<file path="config.mk">
export PLATFORM = asap7
export DESIGN_NAME = evt_stream_arbiter
export DESIGN_NICKNAME = d
export VERILOG_FILES = /design/src/rtl/evt_arb_pkg.sv /design/src/rtl/evt_arb_rr_sel.sv /design/src/rtl/evt_stream_arbiter.sv
export SDC_FILE = /design/constraint.sdc
export NUM_CORES = 1
export LEC_CHECK = 0
export ABC_CLOCK_PERIOD_IN_PS = 565
export BUFFER_PORTS_ARGS = -buffer_cell BUFx2_ASAP7_75t_R
export CAP_MARGIN = 15
export CORE_UTILIZATION = 49
export CORNER = WC
export CTS_CLUSTER_SIZE = 24
export DETAILED_ROUTE_END_ITERATION = 7
export PLACE_DENSITY = 0.74
export SLEW_MARGIN = 25
export SYNTH_ARGS = -nofsm -noshare
export SYNTH_HDL_FRONTEND = slang
export SYNTH_SLANG_ARGS = --single-unit
</file>
<file path="constraint.sdc">
# times in ps, capacitances in fF
create_clock -name clk_i -period 565 [get_ports clk_i]
set_input_delay 113 -clock clk_i [delete_from_list [all_inputs] [get_ports clk_i]]
set_output_delay 113 -clock clk_i [all_outputs]
set_load 1 [all_outputs]
</file>
<file path="src/rtl/evt_arb_pkg.sv">
// Shared types and helpers for the event stream arbiter.
package evt_arb_pkg;

  typedef enum logic [0:0] {
    ST_IDLE  = 1'b0,
    ST_BURST = 1'b1
  } arb_state_e;

  // Width of a source index; never collapses to zero bits.
  function automatic int SRC_ID_W(input int n);
    return (n > 1) ? $clog2(n) : 1;
  endfunction

endpackage

</file>
<file path="src/rtl/evt_arb_rr_sel.sv">
// Cyclic first-set search over the request vector, starting at ptr.
module evt_arb_rr_sel
  import evt_arb_pkg::*;
#(
  parameter int N_SRC = 4
) (
  input  logic [N_SRC-1:0]            req,
  input  logic [SRC_ID_W(N_SRC)-1:0]  ptr,
  output logic [SRC_ID_W(N_SRC)-1:0]  idx,
  output logic                        found
);

  localparam int IW = SRC_ID_W(N_SRC);

  int j;

  always_comb begin
    idx   = '0;
    found = 1'b0;
    j     = 0;
    for (int i = 0; i < N_SRC; i++) begin
      j = int'(ptr) + i;
      if (j >= N_SRC) j = j - N_SRC;
      if (!found && req[j]) begin
        found = 1'b1;
        idx   = IW'(j);
      end
    end
  end

endmodule

</file>
<file path="src/rtl/evt_stream_arbiter.sv">
// Burst round-robin merge of N_SRC event streams into one registered output.
// Optional per-source grant counters are enabled with EVT_ARB_STATS_EN.
module evt_stream_arbiter
  import evt_arb_pkg::*;
#(
  parameter type T       = logic,
  parameter int  N_SRC   = 4,
  parameter int  BURST_W = 8
) (
  input  logic                        clk_i,
  input  logic                        rst_i,
  input  logic                        enable_i,
  input  logic [BURST_W-1:0]          burst_len_i,
  input  T                            in_evt_i [N_SRC],
  input  logic [N_SRC-1:0]            in_valid_i,
  output logic [N_SRC-1:0]            in_ready_o,
  output T                            out_evt_o,
  output logic                        out_valid_o,
  input  logic                        out_ready_i,
  output logic [SRC_ID_W(N_SRC)-1:0]  out_src_id_o
`ifdef EVT_ARB_STATS_EN
  ,
  output logic [31:0]                 grant_cnt_o [N_SRC]
`endif
);

  localparam int IW = SRC_ID_W(N_SRC);

  arb_state_e         state;
  logic [IW-1:0]      grant, rr_ptr, sel_idx, grant_nxt;
  logic               sel_found;
  logic [BURST_W-1:0] burst_cnt, burst_max;
  logic               out_free, active, xfer, burst_last;

  evt_arb_rr_sel #(.N_SRC(N_SRC)) u_sel (
    .req   (in_valid_i),
    .ptr   (rr_ptr),
    .idx   (sel_idx),
    .found (sel_found)
  );

  // Ready is a function of state and the output stage only, never of in_valid_i.
  assign out_free   = !out_valid_o || out_ready_i;
  assign active     = enable_i && (state == ST_BURST) && out_free;
  assign xfer       = active && in_valid_i[grant];
  assign burst_last = (burst_cnt + BURST_W'(1)) == burst_max;
  assign grant_nxt  = (grant == IW'(N_SRC - 1)) ? '0 : grant + IW'(1);

  always_comb begin
    in_ready_o = '0;
    if (active) in_ready_o[grant] = 1'b1;
  end

  always_ff @(posedge clk_i) begin
    if (rst_i) begin
      state     <= ST_IDLE;
      grant     <= '0;
      rr_ptr    <= '0;
      burst_cnt <= '0;
      burst_max <= '0;
    end else begin
      case (state)
        ST_IDLE: begin
          if (enable_i && sel_found) begin
            state     <= ST_BURST;
            grant     <= sel_idx;
            burst_cnt <= '0;
            burst_max <= (burst_len_i == '0) ? BURST_W'(1) : burst_len_i;
          end
        end
        ST_BURST: begin
          // Disable aborts the burst without advancing the pointer.
          if (!enable_i) begin
            state <= ST_IDLE;
          end else if (xfer) begin
            burst_cnt <= burst_cnt + BURST_W'(1);
            if (burst_last) begin
              state  <= ST_IDLE;
              rr_ptr <= grant_nxt;
            end
          end else if (!in_valid_i[grant]) begin
            state  <= ST_IDLE;
            rr_ptr <= grant_nxt;
          end
        end
        default: state <= ST_IDLE;
      endcase
    end
  end

  always_ff @(posedge clk_i) begin
    if (rst_i) begin
      out_valid_o  <= 1'b0;
      out_src_id_o <= '0;
      out_evt_o    <= '0;
    end else if (out_free) begin
      out_valid_o <= xfer;
      if (xfer) begin
        out_evt_o    <= in_evt_i[grant];
        out_src_id_o <= grant;
      end
    end
  end

`ifdef EVT_ARB_STATS_EN
  for (genvar g = 0; g < N_SRC; g++) begin : g_stats
    always_ff @(posedge clk_i) begin
      if (rst_i)
        grant_cnt_o[g] <= '0;
      else if (xfer && (grant == IW'(g)) && (grant_cnt_o[g] != 32'hFFFF_FFFF))
        grant_cnt_o[g] <= grant_cnt_o[g] + 32'd1;
    end
  end
`endif

endmodule

</file>
---- Yosys cells after proc, flatten, opt, wreduce, memory -nomap -nowiden ----
Index checks and enable logic that the tools add are counted.
operators by class
  add/sub/neg operators ................... 9
  magnitude comparators ................... 11
  mux-type cells .......................... 47
  bitwise operators ....................... 2
  reductions and logical operators ........ 18
  equality and inequality tests ........... 7
operator list
  operator                                                             number
  < comparator 32 x 4 -> 1 bit (second input constant)                 4
  2-to-1 mux 32 bit                                                    4
  greater-or-equal comparator 32 x 4 -> 1 bit (second input constant)  3
  subtractor 32 x 4 -> 32 bit (second input constant)                  3
  2-to-1 mux 8 bit                                                     4
  2-to-1 mux 1 bit                                                     21
  2-to-1 mux 2 bit                                                     8
  one-hot mux 8 bit (2 select lines)                                   1
  binary-select mux 1 bit (select 2 bit)                               6
  adder 8 x 1 -> 8 bit (second input constant)                         1
  == test 8 bit                                                        1
  logical AND 1 bit                                                    8
  zero test 8 bit                                                      1
  adder 2 x 2 -> 3 bit (second input constant)                         2
  != test 2 bit (second input constant)                                3
  zero test 1 bit                                                      4
  2-to-1 mux 4 bit                                                     1
  != test 2 x 1 -> 1 bit (second input constant)                       2
  AND reduction 2 bit                                                  2
  AND reduction 4 bit                                                  1
  subtractor 2 x 3 -> 4 bit (second input constant)                    1
  adder 2 x 1 -> 3 bit (second input constant)                         1
  greater-or-equal comparator 2 x 3 -> 1 bit (second input constant)   1
  greater-or-equal comparator 3 bit (second input constant)            1
  10 further kinds                                                     10
storage, ports and cells
  input port bits ......................... 20
  register bits after elaboration ......... 25
  output and inout port bits .............. 8
  word-level logic and storage cells ...... 102

---- Depth between registers and ports, before layout ----
Gate-level depths: netlist of the first run.
  word-level depth ........................ 18
  depth in mapped cells ................... 8
  gate-level depth less buffers ........... 6

---- Modules after synthesis ----
From an unflattened synthesis of the first run, not the netlist that was laid out.
second synthesis, totals
  cells, all modules ...................... 203
  area, all modules ....................... 24.319 sq um
modules (own cells, without submodules)
  module              cells an instance  times used  area an instance (sq um)
  evt_stream_arbiter  189                1           23.066
  evt_arb_rr_sel      14                 1           1.254

---- Worst setup path after synthesis of the first run ----
No wires, ideal clock.
  path kind ............................... flip-flop to flip-flop
  start point ............................. register grant[1]
  end point ............................... register burst_cnt[2]
  cell stages (with the launch flop) ...... 8
  library setup time ...................... 29.9 ps
  arrival time ............................ 443.6 ps
  path slack .............................. 91.5 ps
  path buffers ............................ 2
  cells stage by stage .................... DFFHQNx1 -> INVx1 -> OA211x2 -> OR5x1 -> BUFx3 -> BUFx3 -> OR4x2 -> AOI21x1
between the ends
  longest elaborated chain between the ends .. 5
ends and longest elaborated chain
  element                                  RTL line                  text
  from (decl)                              evt_stream_arbiter.sv:30  logic [IW-1:0] grant, rr_ptr, sel_idx, grant_nxt;
  from (signal assigned)                   evt_stream_arbiter.sv:66  grant <= sel_idx;
  binary-select mux 1 bit (select 2 bit)   evt_stream_arbiter.sv:45  assign xfer = active && in_valid_i[grant];
  2-to-1 mux 1 bit (not written as such)   evt_stream_arbiter.sv:45
  logical AND 1 bit                        evt_stream_arbiter.sv:45
  != test 2 x 1 -> 1 bit (no source line)  --
  AND reduction 3 bit (no source line)     --
  to (signal assigned)                     evt_stream_arbiter.sv:76  burst_cnt <= burst_cnt + BURST_W'(1);
  to (decl)                                evt_stream_arbiter.sv:32  logic [BURST_W-1:0] burst_cnt, burst_max;
No other way between the ends. The select of a mux whose other input is x is not followed.
A chain may end at the register's enable or synchronous reset.

---- Worst setup path after layout of the first run ----
  start point ............................. register burst_cnt[0]
  end point ............................... register rr_ptr[1]
between the ends
  longest elaborated chain between the ends .. 4
ends and longest elaborated chain
  element                                  RTL line                  text
  adder 8 x 1 -> 8 bit                     evt_stream_arbiter.sv:46  assign burst_last = (burst_cnt + BURST_W'(1)) == burst_max;
  == test 8 bit                            evt_stream_arbiter.sv:46
  != test 2 x 1 -> 1 bit (no source line)  --
  AND reduction 4 bit (no source line)     --
  to (signal assigned)                     evt_stream_arbiter.sv:79  rr_ptr <= grant_nxt;
  to (signal assigned)                     evt_stream_arbiter.sv:83  rr_ptr <= grant_nxt;
  to (decl)                                evt_stream_arbiter.sv:30
No other way between the ends.

==> out/results.txt, run 1 <==
Slew HR = 61.70%
cts repair resizes = 0
Worst Max-Slew Pin Slew = 122.6 ps
synthesized instance count = 216
period utilisation layout = 89.16%
R2R cell count = 6
Worst R2R Start = burst_cnt[0]$_SDFFE_PP0P_
die height = 9.326 um
Routed Antenna Nets = 0
TritonCTS clock tree = built
largest net degree at the start of global routing = 18
Post-Route Utilization = 56.38%
Post-Route WL = 446 um
Skew-Pair Late Insertion Delay = 74 ps
Yosys top cell area share = 27.72%
Crit path required time = 625 ps
async set or reset register ratio after synthesis = 0%
Synth Warn # = 1
global-route wire length before repair = 729 um
Overall Global Routing Usage = 6.419%
core area = 51.18 um2
crit start category = flip-flop
final hold slack = 75.56 ps
IO Count = 28
Die Span X = 9.326 um
Initial DRC Count = 78
Pwr Density = 3038 mW/mm2
Setup-failing EPs final = 0
number of vias in the routed layout = 1888
most instantiated library cell after synthesis = INVx1
post-synth top area cell = DFFHQNx1
Longest Clk Path Bufs = 2
internal reg-to-reg setup slack = 61 ps
area delta synth->final = 9.702%
# clock sinks = 25
Hold Crit Class = input pin to flip-flop
htree depth = 1
GPL Wtd Cong = 0.5031
starting density of the core = 51.40%
Die Area = 86.97 um2
RSZ-0062 raised after global routing = no
Top FF cell, synth = DFFHQNx1
max cap viols = 0
synth top area cells = DFFHQNx1 (28%), OA211x2 (8.4%), XNOR2x2 (7.9%)
sequential-to-total area share from yosys stat = 27.72%
drt pass-1 iters = 3
outcome = finished, final reports clean
dpl hpwl = 354.7 um
total negative slack = 0 ps
vias in the first global route = 1717
DR DRC count = 0
static leakage = 334.6 nW
synthesized net count = 236
Peak Freq = 1.985 GHz
hold_sp = rst_i
Seq cells post-synth = 25
worst-case hold path end point = burst_cnt[4]$_SDFFE_PP0P_
Port Buffers = 27
Tmin final = 503.7 ps
Placed Area = 28.56 um2
Std-Cell Rows = 26
antenna cell count = 0
Tot Pwr = 87.66 uW
Vias per Instance = 6.625
Worst EP arrival = 564 ps
worst reg2reg endpoint = rr_ptr[1]$_SDFFE_PP0P_
clk slew on worst S/H paths = 66 ps
Final nets = 254
Max Fanout on Critical Path = 7
total CTS buffers = 3
crit path kind = flip-flop to flip-flop
Wirelength per Cell = 1.565 um
Post-CTS Setup Bufs = 0
Post-CTS Hold Fix Bufs = 0
most frequent cells after synthesis = INVx1 (30), DFFHQNx1 (25), OA211x2 (19)
crit path capture type = flip-flop
Final Hold Vio Count = 0
final count of pins violating max slew = 0
hold depth = 2
share of post-route cells with drive strength above 1 = 42.06%
Layout Skew = 6.919 ps
synthesized area per cell = 0.1218 um2
peak supply drop = 0.0009463 V
synth unique cells = 31
total gr overflow = 0
Syn Std Cell Area = 26.30 um2
design area = 28.85 um2
Clock Root Buffer = BUFx2
-- cells in the final DEF, fill, tap and decap left out, drive strengths merged, types with 8 or more instances in the layout --
master	instances
BUF	40
INV	30
DFFHQN	25
OA211	19
NAND2	15
XNOR2	13
AO21	11
AOI21	10
OR2	10
OR3	8
OR4	8
-- per-stage QoR --
stage / std cells / worst slack [ps]
floorplan: 216 / 91.49
global placement: 281 / 55.04
detailed placement: 281 / 51.69
CTS: 285 / 64.75
global route: 285 / 55.10
finish: 285 / 61.26
-- critical path: stages (launching register included) --
cell      delay, ps
DFFHQNx1        133
OR5x1           115
OA21x2           54
OR5x1            65
OA31x2           43
OR3x1            55
AOI21x1          21
-- worst max path at each step --
stage | from | endpoint | slack (ps) | depth (start not counted)
after floorplan | grant[1]$_SDFFE_PP0P_ | burst_cnt[2]$_SDFFE_PP0P_ | 91 | 7
after global placement | in_valid_i[3] | burst_cnt[2]$_SDFFE_PP0P_ | 55 | 7
after detailed placement | in_valid_i[3] | burst_cnt[2]$_SDFFE_PP0P_ | 52 | 7
after CTS | burst_cnt[0]$_SDFFE_PP0P_ | rr_ptr[1]$_SDFFE_PP0P_ | 65 | 6
after global routing | burst_cnt[0]$_SDFFE_PP0P_ | rr_ptr[0]$_SDFFE_PP0P_ | 55 | 6
final | burst_cnt[0]$_SDFFE_PP0P_ | rr_ptr[1]$_SDFFE_PP0P_ | 61 | 6
-- sequential cells by signal (all words and copies together) (netlist names) --
signal	count
grant	2
burst_cnt	8
out_evt_o	1
state	1
burst_max	8
rr_ptr	2
out_valid_o	1
out_src_id_o	2
-- per-layer routing --
metal / wire length, um / track usage, % / vias to the layer above
M1: - / - / 767
M2: 185 / 14.74 / 1017
M3: 207 / 12.02 / 82
M4: 32 / 1.969 / 22
M5: 20 / 2.692 / 0
M6: 0 / 0 / 0
M7: 0 / 0 / -
-- logic make-up after synthesis --
family | synth area share, %
AOI/OAI and AO/OA | 24.56
xor gates and xnor gates | 10.98
buffers and inverters | 12.42
DFF | 27.72
and+or+nand+nor | 24.33
-- power by group --
| part | switching [mW] | internal [mW] |
|---|---|---|
| Sequential | 0.00226 | 0.0438 |
| Combinational | 0.0106 | 0.0127 |
| Clock | 0.0123 | 0.00564 |
| Total | 0.0252 | 0.0622 |
-- layout make-up --
type                    instances  area (um2)
well taps                      52       1.516
flip-flops and latches         25       7.290
multi-input cells             138       15.75
repair buffers                 36       2.697
inverters                      30       1.312
clock buffers                   4      0.2916
fillers                       290       22.32
Note: power is estimated with default switching activity, not from simulation.
==> inputs of run 2 (changes only) <==
Settings changed: CORE_UTILIZATION 49 to 30, HOLD_SLACK_MARGIN set to 5.0, PLACE_DENSITY 0.74 to 0.52, SYNTH_HIERARCHICAL set to 1, SYNTH_MINIMUM_KEEP_SIZE set to 0.
==> run 2 against run 1 <==
Effect of this change:
- die area rose by 39%
- combinational power fell by 12%
- worst hold slack improved by 1.4 ps
- register-to-register slack got worse by 3 ps
- utilization fell by 22 points
- worst setup slack got worse by 3.3 ps
- first-iteration DRC count fell by 41%
- area after synthesis fell by 7.5%
- non-clock buffer count fell by 2
- clock skew rose by 0.94 ps
- global-route usage fell by 1.9 points
- largest cell class unchanged
- highest routed layer unchanged
==> out/results.txt, run 2 <==
# clock sinks = 25 (unchanged)
Crit path required time = 639 ps (+14 ps)
Syn Std Cell Area = 24.32 um2 (-7.5%)
simple-gate portion of the synthesized area = 21.34% (-3.0 points)
xor/xnor share of the synthesized area = 9.233% (-1.7 points)
Final nets = 241 (-5.1%)
cts repair resizes = 0 (unchanged)
Peak Freq = 1.972 GHz (-0.64%)
share of post-route cells with drive strength above 1 = 41.36% (-0.70 points)
Slew HR = 53.47% (-8.2 points)
final setup margin = 57.99 ps (-3.264 ps)
Yosys top cell area share = 29.98% (+2.3 points)
outcome = finished, final reports clean
most common cell after layout, fill and taps aside = BUFx2
Worst Max-Slew Pin Slew = 148.9 ps (+26.35 ps)
Port Buffers = 27 (unchanged)
complex-gate fraction of the synthesized area = 25.42% (+0.86 points)
total negative slack = 0 ps (unchanged)
final count of pins violating max slew = 0 (unchanged)
Initial DRC Count = 46 (-41%)
CP Cell Sequence = INVx1 > OA211x2 > OR5x1 > NAND2x1 > AO21x1 > AOI21x1
Hold Crit Class = input pin to flip-flop
non-filler cells, final = 286 (+0.35%)
Routed Antenna Nets = 0 (unchanged)
Synth Warn # = 33 (+32)
crit-path leading delay family = simple AND/OR/NAND/NOR gates
Std-Cell Rows = 33 (+27%)
Final Hold Vio Count = 0 (unchanged)
total gr overflow = 0 (unchanged)
htree depth = 1 (unchanged)
largest net degree at the start of global routing = 16 (-2)
synthesized net count = 223 (-5.5%)
Post-CTS Hold Fix Bufs = 0 (unchanged)
Vias per Instance = 5.934 (-10%)
RSZ-0062 raised after global routing = no
clk slew on worst S/H paths = 68 ps (+2 ps)
Max Fanout on Critical Path = 14 (+7)
static leakage = 315.2 nW (-5.8%)
Crit-path slowest cell = OR5x1
core area = 79.87 um2 (+56%)
crit path capture type = flip-flop
Seq cells post-synth = 25 (unchanged)
die height = 11.00 um (+18%)
largest family of logic cells by synthesized area = compound AO/OA/AOI/OAI gates
max cap viols = 0 (unchanged)
vias in the first global route = 1622 (-5.5%)
GPL Wtd Cong = 0.5031 (unchanged)
most frequent cells in the layout = BUFx2 (38), INVx1 (33), DFFHQNx1 (25)
Post-CTS Setup Bufs = 0 (unchanged)
Placed Cells incl. Taps = 282 (+0.36%)
async set or reset register ratio after synthesis = 0% (unchanged)
Worst R2R Start = grant[1]$_SDFFE_PP0P_
period utilisation layout = 89.74% (+0.58 points)
synth unique cells = 34 (+9.7%)
Overall Global Routing Usage = 4.566% (-1.9 points)
Buf/Inv on CP = 1 (+1)
CP peak stage delay = 128 ps (-6 ps)
peak supply drop = 0.0008950 V (-5.4%)
pre-CTS setup slack = 51.52 ps (-0.1661 ps)
TritonCTS clock tree = built
largest registers = burst_cnt: 8 flops, burst_max: 8 flops
Post-Route WL = 432 um (-3.1%)
crit path kind = flip-flop to flip-flop
area delta synth->final = 11.99%
synthesized instance count = 203 (-6.0%)
Wirelength per Cell = 1.510 um (-3.5%)
Tmin final = 507.0 ps (+3.264 ps)
Layout Skew = 7.858 ps (+0.9385 ps)
starting density of the core = 30.45% (-21 points)
hold_sp = rst_i
DR DRC count = 0 (unchanged)
number of vias in the routed layout = 1697 (-10%)
Clock Root Buffer = BUFx2
sequential-to-total area share from yosys stat = 29.98% (+2.3 points)
antenna cell count = 0 (unchanged)
synthesized area per cell = 0.1198 um2 (-1.6%)
IO Count = 28 (unchanged)
Setup-failing EPs final = 0 (unchanged)
Die Span X = 11.00 um (+18%)
most instantiated library cell after synthesis = INVx1
synth top area cells = DFFHQNx1 (30%), OA211x2 (9.1%), XNOR2x2 (7.3%)
global-route wire length before repair = 729 um (unchanged)
Longest Clk Path Bufs = 2 (unchanged)
post-synthesis adder-cell area fraction = 0.5396% (+0.54 points)
Pwr Density = 3104 mW/mm2 (+2.2%)
crit path launch = grant[1]$_SDFFE_PP0P_
crit start category = flip-flop
Die Area = 121.1 um2 (+39%)
Worst EP arrival = 581 ps (+17 ps)
most frequent cells after synthesis = INVx1 (33), DFFHQNx1 (25), OA211x2 (19)
Top FF cell, synth = DFFHQNx1
drt pass-1 iters = 2 (-1)
dpl hpwl = 342.4 um (-3.5%)
post-synth top area cell = DFFHQNx1
Skew-Pair Late Insertion Delay = 75 ps (about the same)
total CTS buffers = 3 (unchanged)
-- run 2: cell types whose count changed after synthesis, sizes merged, moves of 2 or more --
cell | before | now
AND3 | 6 | 4
AO21 | 11 | 13
BUF | 23 | 21
INV | 30 | 34
NAND3 | 2 | 0
NOR3 | 3 | 0
OA21 | 6 | 4
OR2 | 10 | 6
OR4 | 8 | 5
OR5 | 4 | 2
XNOR2 | 13 | 11
XOR2 | 5 | 3
-- run 2: worst paths after layout --
path              slack [ps]  cells after the start                   endpoint
hold reg to reg           85                      1     out_evt_o$_SDFFE_PP0P_
setup / recovery          58                      6  burst_cnt[3]$_SDFFE_PP0P_
setup reg to reg          58                      6  burst_cnt[3]$_SDFFE_PP0P_
hold / removal            77                      2  burst_cnt[6]$_SDFFE_PP0P_
-- run 2: layout make-up --
cell class / count / area, um2
timing repair buffer: 34 / 2.479
clock buffer: 4 / 0.2916
tap: 66 / 1.925
fill: 423 / 52.63
multi-input combinational: 123 / 13.75
sequential: 25 / 7.290
inverter: 34 / 1.502
-- run 2: logic make-up after synthesis --
kind of cell,Yosys count
AOI/OAI and AO/OA,55
adders and majority gates,1
xor gates and xnor gates,14
and+or+nand+nor,53
DFF,25
buffers and inverters,55
-- run 2: report_power, final --
group,switching (mW),internal (mW)
Sequential,0.00187,0.0438
Clock,0.0124,0.00564
Combinational,0.00961,0.0109
Total,0.0239,0.0604
-- run 2: stage by stage --
stage	instance area [um2]	utilization (%)	power, mW	hold WS [ps]
after global placement	26.94	33.73	0.06829	85.89
after detailed placement	26.94	33.73	0.06831	85.54
after CTS	27.24	34.10	0.08543	74.47
final	27.24	34.10	0.08454	76.95
after global routing	27.24	34.10	0.08747	72.77
after floorplan	24.32	-	0.06555	82.35
-- run 2: routing by layer --
layer | share of wire (%) | GRT usage (%) | routed length [um] | vias up
M2 | 45 | 10.16 | 193 | 918
M5 | 3.2 | 1.442 | 14 | 0
M4 | 5.3 | 1.520 | 23 | 13
M6 | 0 | 0 | 0 | 0
M7 | 0 | 0 | 0 | -
M1 | - | - | - | 709
M3 | 46 | 9.066 | 200 | 57
==> inputs of run 3 (changes only) <==
Settings changed: ABC_CLOCK_PERIOD_IN_PS 565 to 454, CELL_PAD_IN_SITES_DETAIL_PLACEMENT set to 0, CELL_PAD_IN_SITES_GLOBAL_PLACEMENT set to 1, CTS_BUF_LIST set to BUFx4_ASAP7_75t_R BUFx8_ASAP7_75t_R BUFx16f_ASAP7_75t_R, PLACE_DENSITY 0.52 to 0.64.
Clock period 565 ps to 454 ps, I/O delays scaled along.
==> run 3 against run 2 <==
Effect of this change:
- combinational power rose by 33%
- clock skew down 2.7 ps
- maximum frequency increased by 14%
- critical endpoint is now burst_cnt[1]$_SDFFE_PP0P_
- final cell count up 4.5%
- routed wire length grew 3.0%
- via count is 1.2% higher
- highest routed layer unchanged
- critical path type unchanged
- largest power group unchanged
- count of clock-buffer cells in the layout is 1 lower
- sequential share of layout area is 1.1 points lower
- power increased by 30%
- design area rose by 4.3%
- utilization up 1.5 points
- critical path depth increased by 1
==> out/results.txt, run 3 (same netlist as run 2, synthesis figures left out) <==
die height = 11.00 um (unchanged)
Layout Skew = 5.192 ps (-2.666 ps)
Die Area = 121.1 um2 (unchanged)
peak supply drop = 0.001275 V (+42%)
crit path capture type = flip-flop
largest registers = burst_cnt: 8 flops, burst_max: 8 flops
global-route wire length before repair = 711 um (-2.5%)
Clock Root Buffer = BUFx4
Worst Max-Slew Pin Slew = 139.9 ps (-8.948 ps)
antenna cell count = 0 (unchanged)
period utilisation layout = 98.31% (+8.6 points)
max cap viols = 0 (unchanged)
most common cell after layout, fill and taps aside = BUFx2
Setup-failing EPs final = 0 (unchanged)
total CTS buffers = 3 (unchanged)
Routed Antenna Nets = 0 (unchanged)
static leakage = 341.2 nW (+8.2%)
Vias per Instance = 5.746 (-3.2%)
Port Buffers = 27 (unchanged)
area delta synth->final = 16.85%
hold_sp = out_ready_i
Longest Clk Path Bufs = 2 (unchanged)
TritonCTS clock tree = built
Wirelength per Cell = 1.488 um (-1.5%)
share of post-route cells with drive strength above 1 = 45.06% (+3.7 points)
hold depth = 3 (+1)
Std-Cell Rows = 33 (unchanged)
GPL Wtd Cong = 0.4935 (-1.9%)
final hold slack = 57.48 ps (-19.48 ps)
Die Span X = 11.00 um (unchanged)
wire length on M3 = 214 um (+7.0%)
crit path kind = flip-flop to flip-flop
non-filler cells, final = 299 (+4.5%)
Buf/Inv on CP = 1 (unchanged)
R2R cell count = 7 (+1)
most frequent cells in the layout = BUFx2 (45), INVx1 (32), DFFHQNx1 (25)
DR DRC count = 0 (unchanged)
Crit path required time = 511 ps (-128 ps)
total gr overflow = 0 (unchanged)
Skew-Pair Late Insertion Delay = 78 ps (+3 ps)
starting density of the core = 30.45% (unchanged)
worst-case hold path end point = out_valid_o$_SDFFE_PP0P_
outcome = finished, final reports clean
CP peak stage delay = 113 ps (-15 ps)
Crit-path slowest cell = DFFHQNx1
number of vias in the routed layout = 1718 (+1.2%)
internal reg-to-reg setup slack = 8 ps (-50 ps)
Worst R2R Start = grant[0]$_SDFFE_PP0P_
detailed-routing wirelength on M2 = 193 um (unchanged)
Placed Cells incl. Taps = 293 (+3.9%)
Pwr Density = 3865 mW/mm2 (+25%)
Slew HR = 56.27% (+2.8 points)
core area = 79.87 um2 (unchanged)
dpl hpwl = 352.3 um (+2.9%)
Worst EP arrival = 504 ps (-77 ps)
Post-Route Utilization = 35.58% (+1.5 points)
Tmin final = 446.3 ps (-60.66 ps)
# clock sinks = 25 (unchanged)
Peak Freq = 2.240 GHz (+14%)
drt pass-1 iters = 3 (+1)
Final nets = 254 (+5.4%)
CP Cell Sequence = NAND2x1 > OA211x2 > OR5x1 > BUFx6f > OR2x2 > AO21x1 > AOI21x1
htree depth = 1 (unchanged)
worst reg2reg endpoint = burst_cnt[1]$_SDFFE_PP0P_
M4 WL = 21 um (-8.7%)
Post-CTS Setup Bufs = 0 (unchanged)
Final Hold Vio Count = 0 (unchanged)
Post-Route WL = 445 um (+3.0%)
Initial DRC Count = 11 (-76%)
Hold Crit Class = input pin to flip-flop
Stages on worst setup path = 7 (+1)
IO Count = 28 (unchanged)
cts repair resizes = 0 (unchanged)
Post-CTS Hold Fix Bufs = 0 (unchanged)
crit-path leading delay family = simple AND/OR/NAND/NOR gates
clk slew on worst S/H paths = 42 ps (-25 ps)
RSZ-0062 raised after global routing = yes
Overall Global Routing Usage = 4.491% (-0.074 points)
largest net degree at the start of global routing = 22 (+6)
final count of pins violating max slew = 0 (unchanged)
Max Fanout on Critical Path = 13 (-1)
crit start category = flip-flop
vias in the first global route = 1629 (+0.43%)
top routing layer in use = M5
-- run 3: worst max path at each step --
stage                                   start                        end  slack, ps
floorplan           burst_cnt[1]$_SDFFE_PP0P_     rr_ptr[1]$_SDFFE_PP0P_        -11
global placement                in_valid_i[2]  burst_cnt[1]$_SDFFE_PP0P_          3
detailed placement              in_valid_i[2]  burst_cnt[1]$_SDFFE_PP0P_          4
CTS                 burst_cnt[1]$_SDFFE_PP0P_     rr_ptr[1]$_SDFFE_PP0P_          2
global route            grant[0]$_SDFFE_PP0P_  burst_cnt[1]$_SDFFE_PP0P_         -6
finish                  grant[0]$_SDFFE_PP0P_  burst_cnt[1]$_SDFFE_PP0P_          8
-- run 3: layout make-up --
class	count	area (um2)
Sequential cell	25	7.290
Fill cell	434	51.45
Inverter	34	1.516
Timing Repair Buffer	47	3.572
Multi-Input combinational cell	123	13.75
Tap cell	66	1.925
Clock buffer	3	0.3062
Clock inverter	1	0.05832
-- run 3: per-stage QoR --
stage          cell area (um2)  power [mW]  TNS, ps  worst slack [ps]
4_1_cts                  28.27      0.1108        0             1.731
5_1_grt                  28.42      0.1135   -16.54            -5.853
3_5_place_dp             27.91     0.08647        0             4.026
2_1_floorplan            24.45     0.08177   -21.91            -10.74
3_3_place_gp             27.91     0.08652        0             3.473
6_report                 28.42      0.1098        0             7.653
-- run 3: per-layer routing --
layer,global-route usage [%],up-vias
M1,-,735
M2,9.758,921
M3,9.142,47
M4,1.223,15
M5,1.683,0
M6,0,0
M7,0,-
-- run 3: worst register-to-register path: stages (launching register included) --
cell and delay, ps:
DFFHQNx1 113, NAND2x1 23, OA211x2 58, OR5x1 95
BUFx6f 45, OR2x2 41, AO21x1 34, AOI21x1 17
-- run 3: power by group --
group | switching (mW) | internal, mW
sequential | 0.00208 | 0.0544
combinational | 0.0126 | 0.0147
clock | 0.0158 | 0.00986
